===== config.mk =====
export PLATFORM = ihp-sg13g2
export DESIGN_NAME = mdio_frame_controller
export DESIGN_NICKNAME = d
export VERILOG_FILES = /design/src/rtl/mdio_pkg.sv /design/src/rtl/mdio_clk_gen.sv /design/src/rtl/mdio_frame_controller.sv
export SDC_FILE = /design/constraint.sdc
export NUM_CORES = 1
export LEC_CHECK = 0
export BUFFER_PORTS_ARGS = -buffer_cell sg13g2_buf_4
export CORE_MARGIN = 24
export CORE_UTILIZATION = 55
export CTS_BUF_LIST = sg13g2_buf_4 sg13g2_buf_8
export CTS_CLUSTER_SIZE = 8
export DETAILED_ROUTE_END_ITERATION = 6
export PLACE_DENSITY = 0.77
export SYNTH_ARGS = -nofsm -noshare
export SYNTH_HDL_FRONTEND = slang
export SYNTH_SLANG_ARGS = --single-unit

===== constraint.sdc =====
create_clock -name clk -period 1.8 [get_ports clk]
set_clock_uncertainty 0.2 [all_clocks]
set_input_delay 0.36 -clock clk [delete_from_list [all_inputs] [get_ports clk]]
set_output_delay 0.36 -clock clk [all_outputs]
set_load 0.01 [all_outputs]

===== src/rtl/mdio_pkg.sv =====
// Shared types and frame constants for the Clause-22 MDIO master.
package mdio_pkg;

    typedef enum logic [2:0] {
        S_IDLE,
        S_PREAMBLE,
        S_HEADER,
        S_TA,
        S_DATA
    } state_t;

    localparam logic [1:0] ST_CODE  = 2'b01;
    localparam logic [1:0] OP_WRITE = 2'b01;
    localparam logic [1:0] OP_READ  = 2'b10;
    localparam logic [1:0] TA_WRITE = 2'b10;

    localparam int HEADER_BITS = 14;
    localparam int TA_BITS     = 2;
    localparam int DATA_BITS   = 16;

    // Reads leave TA/DATA as ones so the idle pad value stays high while released.
    function automatic logic [31:0] build_frame(input logic       write,
                                                input logic [4:0] phy_addr,
                                                input logic [4:0] reg_addr,
                                                input logic [15:0] wdata);
        if (write)
            return {ST_CODE, OP_WRITE, phy_addr, reg_addr, TA_WRITE, wdata};
        else
            return {ST_CODE, OP_READ, phy_addr, reg_addr, 2'b11, 16'hFFFF};
    endfunction

endpackage


===== src/rtl/mdio_clk_gen.sv =====
// MDC divider: one MDC half-period every CLK_DIV clk cycles while run is high.
module mdio_clk_gen #(
    parameter int CLK_DIV = 25
) (
    input  logic clk,
    input  logic reset,
    input  logic run,
    output logic mdc,
    output logic fall_tick,
    output logic rise_tick
);

    localparam int CW = (CLK_DIV > 1) ? $clog2(CLK_DIV) : 1;
    localparam logic [CW-1:0] WRAP = CW'(CLK_DIV - 1);

    logic [CW-1:0] cnt_reg;
    logic          mdc_reg;
    logic          wrap;

    assign wrap      = run && (cnt_reg == WRAP);
    // The wrap that ends a high half starts the next bit's low half.
    assign fall_tick = wrap && mdc_reg;
    assign rise_tick = wrap && !mdc_reg;
    assign mdc       = mdc_reg;

    always_ff @(posedge clk) begin
        if (reset || !run) begin
            cnt_reg <= '0;
            mdc_reg <= 1'b0;
        end else if (cnt_reg == WRAP) begin
            cnt_reg <= '0;
            mdc_reg <= ~mdc_reg;
        end else begin
            cnt_reg <= cnt_reg + 1'b1;
        end
    end

endmodule


===== src/rtl/mdio_frame_controller.sv =====
// Clause-22 MDIO master: sequences one register-access frame per command
// and returns read data / turnaround status on a one-cycle response pulse.
module mdio_frame_controller
    import mdio_pkg::*;
#(
    parameter int CLK_DIV       = 25,
    parameter int PREAMBLE_BITS = 32
) (
    input  logic        clk,
    input  logic        reset,
    input  logic        cmd_valid,
    output logic        cmd_ready,
    input  logic        cmd_write,
    input  logic [4:0]  cmd_phy_addr,
    input  logic [4:0]  cmd_reg_addr,
    input  logic [15:0] cmd_wdata,
    output logic        rsp_valid,
    output logic [15:0] rsp_rdata,
    output logic        rsp_error,
    output logic        busy,
    output logic        mdc,
    input  logic        mdio_in,
    output logic        mdio_out,
    output logic        mdio_oen
);

    localparam int CNT_MAX = (PREAMBLE_BITS > DATA_BITS) ? PREAMBLE_BITS : DATA_BITS;
    localparam int CNT_W   = $clog2(CNT_MAX);
    localparam logic [CNT_W-1:0] PRE_LAST  = CNT_W'((PREAMBLE_BITS > 0) ? PREAMBLE_BITS - 1 : 0);
    localparam logic [CNT_W-1:0] HDR_LAST  = CNT_W'(HEADER_BITS - 1);
    localparam logic [CNT_W-1:0] TA_LAST   = CNT_W'(TA_BITS - 1);
    localparam logic [CNT_W-1:0] DATA_LAST = CNT_W'(DATA_BITS - 1);

    state_t           state_reg;
    logic [CNT_W-1:0] bit_cnt_reg;
    logic [31:0]      tx_reg;
    logic [15:0]      rx_reg;
    logic             write_reg;
    logic             ta_err_reg;
    logic             run_reg;
    logic             mdio_out_reg;
    logic             mdio_oen_reg;
    logic             rsp_valid_reg;
    logic [15:0]      rsp_rdata_reg;
    logic             rsp_error_reg;
    logic [31:0]      frame;
    logic             fall_tick;
    logic             rise_tick;

    assign frame     = build_frame(cmd_write, cmd_phy_addr, cmd_reg_addr, cmd_wdata);
    assign cmd_ready = (state_reg == S_IDLE);
    assign busy      = (state_reg != S_IDLE);
    assign mdio_out  = mdio_out_reg;
    assign mdio_oen  = mdio_oen_reg;
    assign rsp_valid = rsp_valid_reg;
    assign rsp_rdata = rsp_rdata_reg;
    assign rsp_error = rsp_error_reg;

    mdio_clk_gen #(
        .CLK_DIV(CLK_DIV)
    ) u_clk_gen (
        .clk      (clk),
        .reset    (reset),
        .run      (run_reg),
        .mdc      (mdc),
        .fall_tick(fall_tick),
        .rise_tick(rise_tick)
    );

    always_ff @(posedge clk) begin
        if (reset) begin
            state_reg     <= S_IDLE;
            bit_cnt_reg   <= '0;
            tx_reg        <= '0;
            rx_reg        <= '0;
            write_reg     <= 1'b0;
            ta_err_reg    <= 1'b0;
            run_reg       <= 1'b0;
            mdio_out_reg  <= 1'b1;
            mdio_oen_reg  <= 1'b1;
            rsp_valid_reg <= 1'b0;
            rsp_rdata_reg <= '0;
            rsp_error_reg <= 1'b0;
        end else begin
            rsp_valid_reg <= 1'b0;
            case (state_reg)
                S_IDLE: begin
                    if (cmd_valid) begin
                        write_reg    <= cmd_write;
                        ta_err_reg   <= 1'b0;
                        run_reg      <= 1'b1;
                        mdio_oen_reg <= 1'b0;
                        if (PREAMBLE_BITS > 0) begin
                            state_reg    <= S_PREAMBLE;
                            bit_cnt_reg  <= PRE_LAST;
                            mdio_out_reg <= 1'b1;
                            tx_reg       <= frame;
                        end else begin
                            state_reg    <= S_HEADER;
                            bit_cnt_reg  <= HDR_LAST;
                            mdio_out_reg <= frame[31];
                            tx_reg       <= {frame[30:0], 1'b0};
                        end
                    end
                end
                S_PREAMBLE: begin
                    if (fall_tick) begin
                        if (bit_cnt_reg == '0) begin
                            state_reg    <= S_HEADER;
                            bit_cnt_reg  <= HDR_LAST;
                            mdio_out_reg <= tx_reg[31];
                            tx_reg       <= {tx_reg[30:0], 1'b0};
                        end else begin
                            bit_cnt_reg <= bit_cnt_reg - 1'b1;
                        end
                    end
                end
                S_HEADER: begin
                    if (fall_tick) begin
                        mdio_out_reg <= tx_reg[31];
                        tx_reg       <= {tx_reg[30:0], 1'b0};
                        if (bit_cnt_reg == '0) begin
                            state_reg    <= S_TA;
                            bit_cnt_reg  <= TA_LAST;
                            mdio_oen_reg <= ~write_reg;
                        end else begin
                            bit_cnt_reg <= bit_cnt_reg - 1'b1;
                        end
                    end
                end
                S_TA: begin
                    // Only the second TA bit must be pulled low by the PHY.
                    if (rise_tick && bit_cnt_reg == '0)
                        ta_err_reg <= mdio_in;
                    if (fall_tick) begin
                        mdio_out_reg <= tx_reg[31];
                        tx_reg       <= {tx_reg[30:0], 1'b0};
                        if (bit_cnt_reg == '0) begin
                            state_reg   <= S_DATA;
                            bit_cnt_reg <= DATA_LAST;
                        end else begin
                            bit_cnt_reg <= bit_cnt_reg - 1'b1;
                        end
                    end
                end
                S_DATA: begin
                    if (rise_tick)
                        rx_reg <= {rx_reg[14:0], mdio_in};
                    if (fall_tick) begin
                        if (bit_cnt_reg == '0) begin
                            state_reg     <= S_IDLE;
                            run_reg       <= 1'b0;
                            mdio_out_reg  <= 1'b1;
                            mdio_oen_reg  <= 1'b1;
                            rsp_valid_reg <= 1'b1;
                            rsp_rdata_reg <= write_reg ? 16'h0000 : rx_reg;
                            rsp_error_reg <= write_reg ? 1'b0 : ta_err_reg;
                        end else begin
                            mdio_out_reg <= tx_reg[31];
                            tx_reg       <= {tx_reg[30:0], 1'b0};
                            bit_cnt_reg  <= bit_cnt_reg - 1'b1;
                        end
                    end
                end
                default: state_reg <= S_IDLE;
            endcase
        end
    end

endmodule

==> results.yml, run 1 <==
setup_path:
  cp_slowest_cell: "dfrbpq_2"
  worstPathMaxFanout: 8
  crit_chain: "or3_1, inv_4, buf_4, buf_2, buf_4"
  crit_type: "flip-flop to output port"
  r2r_slack_ns: 0.13
  start_kind: "flip-flop"
  crit_family: "buffers and inverters"
  cp.depth: 5
  crit_start: "state_reg[1]$_SDFFE_PP0P_"
  endpoint: "cmd_ready"
  critPathMaxStageDelay_ns: 0.21
  reg2reg_to: "rsp_rdata[10]$_SDFFE_PP0P_"
  endpoint_kind: "output port"
  critPathRequiredTime_ns: 1.24
  path_buf_inv: 4
  cp.arrival_ns: 1.16
  rr_worst_depth: 7
  reg2reg_from: "u_clk_gen.cnt_reg[0]$_SDFF_PP0_"
  crit_top_cell: "buf_4"
timing:
  setup_viol: 0
  tightest_slew_ns: 0.291
  finalSetupTns_ns: 0
  whs_ns: 0.0417
  slew_headroom_pct: 88.4
  hold_violations: 0
  fin_crit_sh_pct: 95.6
  achievable-frequency_ghz: 0.581
  min_period_ns: 1.72
  drv_fanout: 1
  finalMaxSlewViolations: 0
layout:
  largest_register_ffs: 32
  diodes: 0
  final_nets: 790
  area.growth.synth_to_final_pct: 22.9
  finish.instance_area_um2: 11000
  final_core_util_pct: 69.1
  drive_above_1_share_pct: 12.9
  nFillCells: 782
  seq_area_um2: 4170
  multi_input_area_um2: 4080
power_and_ir_drop:
  total_power_uw: 4360
  comb_power_share_pct: 9.9
  power_frac_clock_pct: 27.4
  p_sw_share_pct: 17.6
  intPower_uw: 3590
  power_per_cell_area_nw_per_um2: 398
  leakage_uw: 0.370
  max-vdd-ir-drop_mv: 5.26
  pwr-share-seq_pct: 62.7
  p_sw_uw: 768
detailed_routing:
  wl_metal4_um: 602
  route.detailed.drc: 0
  drt_iter0_markers: 287
  vias_per_cell: 5.89
  wirelength_metal2_um: 9600
  dr_wl_metal3_um: 7260
  vias: 4523
  antenna_left: 0
  wl_um: 17500
  drt-pass1-iter-count: 6
  post_drt_wl_per_cell_um: 22.8
clocking:
  cts_made_buffers: 17
  clock_sinks: 85
  worstSkewPairLatency_ns: 0.33
  cts_tree: "built"
  path_clk_slew_ns: 0.04
  h-tree-depth: 4
  cts-root-buf: "buf_4"
  cts_max_path_buffers: 2
grt:
  grt_pass1_vias: 4462
  grt_overflow_total: 0
  grt_util_all_layers_pct: 7.73
  grt_max_degree: 17
  grt_pass1_wl_um: 28100
  antenna_found_initial: 0
floorplanning:
  coreArea_um2: 15900
  io_pins: 54
  start_util_pct: 56.2
  die_width_um: 175
  die_area_um2: 30700
  nWellTaps: 0
  die_h_um: 175
  rows: 33
yosys:
  ys_seq_elements: 85
  ys_warn_count: 1
  avgSynthCellArea_um2: 15.3
  netlist_instances: 581
  syn_area_um2: 8920
  yosysSeqAreaShare_pct: 46.7
  synth.distinct_cells: 33
  synthFlopType: "dfrbpq_1"
placement:
  portBuffers: 53
  gp_congestion: 0.477
  hpwl_um: 13500
  dpl_cell_area_um2: 10400
run_status:
  violations: "fanout limit"
  status: "complete, but fails checks"
run:
  drv_cap: 0
hold_path:
  hold_class: "input pin to flip-flop"
-- metrics by stage --
stage	cells	setup WS, ns
after detailed placement	732	0.0310
after global routing	768	-0.00297
final	768	0.0794
after floorplan	665	0.288
after global placement	731	0.127
after CTS	762	0.00388
-- power by group through the flow --
stage,Combinational (uW),Clock [uW],Sequential (uW)
after floorplan,309,0,2740
after global placement,402,0,2760
after detailed placement,415,0,2760
after CTS,421,1220,2730
after global routing,472,1290,2740
final,430,1190,2730
-- kinds of logic after synthesis --
kind of cell,synth area share (%)
mux,2.65
xor+xnor,0.977
simple gates,29.9
flops,46.7
buf+inv,7.45
compound gates,12.3
other cells,0.0814
-- per-layer routing --
metal,GRT usage [%],part of all wire [%],vias up
Metal5,0,0.069,-
Metal1,-,-,2360
Metal3,11.5,42,125
Metal2,20.2,55,2036
Metal4,0.234,3.4,2
-- layout by cell type, fill, tap and decap left out, types with 21 or more instances in the layout --
cell type  count
a21oi_1       40
buf_4         58
nand3_1       63
nand2_1       50
nand3b_1      29
a22oi_1       30
dfrbpq_1      83
tiehi         85
nor3_1        28
nor2_1        33
buf_1         55
buf_8         21
inv_1         37
nor2b_1       50
-- worst min path at each step --
stage / slack [ns] / from / depth (start not counted) / endpoint
after floorplan: 0.07 / rx_reg[15]$_SDFFE_PP0P_ / 2 / rx_reg[15]$_SDFFE_PP0P_
after global placement: 0.09 / rx_reg[15]$_SDFFE_PP0P_ / 2 / rx_reg[15]$_SDFFE_PP0P_
after detailed placement: 0.10 / rx_reg[14]$_SDFFE_PP0P_ / 2 / rx_reg[14]$_SDFFE_PP0P_
after CTS: 0.04 / cmd_write / 3 / write_reg$_SDFFE_PP0P_
after global routing: 0.04 / cmd_write / 3 / write_reg$_SDFFE_PP0P_
final: 0.04 / cmd_write / 3 / write_reg$_SDFFE_PP0P_
-- cell type report --
class                           instances  share of cell area (%)
Clock buffer                           17                    3.58
Clock inverter                         11                   0.546
Inverter                               27                    1.39
Multi-Input combinational cell        412                    37.3
Sequential cell                        85                    38.0
Tie cell                               85                    5.63
Timing Repair Buffer                  131                    13.6
-- worst min-delay path, stage by stage --
cell     delay, ns
buf_4         0.08
nand2_1       0.04
a21oi_1       0.05
-- synthesized netlist by cell type, drive strengths merged, types with 9 or more instances --
cell | number | area, um2
mux2 | 13 | 236
nand2 | 51 | 374
a21oi | 40 | 363
buf | 56 | 515
o21ai | 9 | 81.6
a21o | 20 | 254
nand3 | 63 | 572
nor3 | 31 | 303
nor2b | 50 | 454
nand3b | 29 | 368
inv | 27 | 149
nor2 | 33 | 240
a22oi | 30 | 325
dfrbpq | 85 | 4160
-- repair_timing --
action,4_1_cts,5_1_grt
cloned,0,0
endpoints found under the setup margin,1,21
setup buffers,0,6
endpoints found under the hold margin,2,0
gates resized for setup,3,3
pin swaps,0,3
hold buffers,2,0
Power figures use the tool's default switching activity.
==> run 2, diff against run 1 <==
--- a/config.mk
+++ b/config.mk
@@ -6,7 +6,7 @@
 export NUM_CORES = 1
 export LEC_CHECK = 0
 export BUFFER_PORTS_ARGS = -buffer_cell sg13g2_buf_4
-export CORE_MARGIN = 24
+export CORE_MARGIN = 35
 export CORE_UTILIZATION = 55
 export CTS_BUF_LIST = sg13g2_buf_4 sg13g2_buf_8
 export CTS_CLUSTER_SIZE = 8
==> results.yml, run 2 (synthesis results as in run 1) <==
run_status:
  status: "complete, but fails checks"
  violations: "fanout limit"
clocking:
  worstSkewPairLatency_ns: 0.34
  cts_max_path_buffers: 2
  cts-root-buf: "buf_4"
  cts_setup_buffers: 0
  path_clk_slew_ns: 0.04
  cts_made_buffers: 17
  clock_sinks: 85
  h-tree-depth: 4
  cts_tree: "built"
timing:
  tightest_slew_ns: 0.359
  achievable-frequency_ghz: 0.594
  slew_headroom_pct: 85.7
  finalMaxSlewViolations: 0
  setup_viol: 0
  fin_crit_sh_pct: 93.6
  hold_violations: 0
  finalSetupTns_ns: 0
  drv_fanout: 1
  min_period_ns: 1.68
  rsz0062_at_grt: "no"
run:
  drv_cap: 0
layout:
  final_nets: 790
  drive_above_1_share_pct: 11.6
  diodes: 0
  largest_register_ffs: 32
  nFillCells: 754
  most-common-layout-cells: "dfrbpq_1 (85), tiehi (85), buf_1 (65)"
  finish.instance_area_um2: 10900
  area.growth.synth_to_final_pct: 22.5
  final_core_util_pct: 71.0
hold_path:
  hold_class: "input pin to flip-flop"
  holdPathStages: 3
grt:
  grt_max_degree: 17
  grt_overflow_total: 0
  grt_util_all_layers_pct: 6.28
  grt_pass1_vias: 4588
  antenna_found_initial: 0
  grt_pass1_wl_um: 29300
power_and_ir_drop:
  max-vdd-ir-drop_mv: 5.72
  leakage_uw: 0.337
  power_per_cell_area_nw_per_um2: 400
floorplanning:
  rows: 32
  die_h_um: 197
  io_pins: 54
  start_util_pct: 58.0
  nWellTaps: 0
  coreArea_um2: 15400
  die_width_um: 197
  die_area_um2: 38900
setup_path:
  path_buf_inv: 4
  critPathMaxStageDelay_ns: 0.23
  critPathRequiredTime_ns: 1.24
  endpoint_kind: "output port"
  start_kind: "flip-flop"
  crit_top_cell: "buf_4"
  crit_chain: "or3_1, inv_4, buf_4, buf_8, buf_4"
  cp_slowest_cell: "dfrbpq_1"
  cp.arrival_ns: 1.12
  rr_worst_depth: 7
  cp.depth: 5
  crit_type: "flip-flop to output port"
  crit_family: "buffers and inverters"
  worstPathMaxFanout: 8
detailed_routing:
  vias: 4584
  dr_wl_metal3_um: 7410
  top_layer_used: "Metal5"
  vias_per_cell: 5.97
  wl_metal4_um: 871
  route.detailed.drc: 0
  antenna_left: 0
  drt-pass1-iter-count: 5
  wirelength_metal2_um: 9840
  drt_iter0_markers: 300
  wl_um: 18100
  post_drt_wl_per_cell_um: 23.6
placement:
  portBuffers: 53
  dpl_cell_area_um2: 10400
  hpwl_um: 14300
  gp_congestion: 0.496
## run 2: power by group
group / switching [uW] / internal [uW] / total, uW
clock network: 517 / 689 / 1210
registers: 41.1 / 2690 / 2730
logic: 224 / 208 / 432
## run 2: worst paths after layout
kind	start	to	slack (ns)
setup / recovery	state_reg[2]$_SDFFE_PP0P_	cmd_ready	0.12
setup reg to reg	state_reg[0]$_SDFFE_PP0P_	tx_reg[29]$_SDFFE_PP0P_	0.14
hold / removal	cmd_valid	state_reg[0]$_SDFFE_PP0P_	0.07
hold reg to reg	rx_reg[15]$_SDFFE_PP0P_	rx_reg[15]$_SDFFE_PP0P_	0.10
## run 2: cell type report
cell class              count  area, um2  share of cell area, %
clock buffers              17        392                   3.59
multi-input cells         412       4090                   37.5
clock inverters            11       59.9                  0.548
flip-flops and latches     85       4160                   38.1
repair buffers            131       1450                   13.3
inverters                  27        152                   1.39
tie cells                  85        617                   5.65
## run 2: worst reg2reg max path, stage by stage, from the launching register on
cell and delay [ns]:
dfrbpq_1 0.21, buf_1 0.16, inv_1 0.07, nor4_1 0.20, a221oi_1 0.23, buf_2 0.17
nor4_1 0.18, nand3b_1 0.12
## run 2: metrics by stage
step	setup slack, ns	hold slack (ns)	std cells	total power, uW
2_1_floorplan	0.288	0.0728	665	3050
3_3_place_gp	0.102	0.0859	738	3160
3_5_place_dp	0.124	0.0853	738	3180
4_1_cts	0.0419	0.0511	768	4390
5_1_grt	0.00221	0.0754	768	4510
6_report	0.115	0.0662	768	4370
## run 2: repair_timing
item,4_1_cts,5_1_grt
endpoints found under the hold margin,3,0
gates resized for setup,1,4
cloned,0,0
hold buffers,2,0
pin swaps,0,0
endpoints found under the setup margin,1,18
## run 2: per-layer routing
metal	GRT usage, %	vias to the layer above
Metal1	-	2360
Metal2	16.5	2038
Metal4	0.0446	6
Metal5	0	-
Metal3	9.29	180
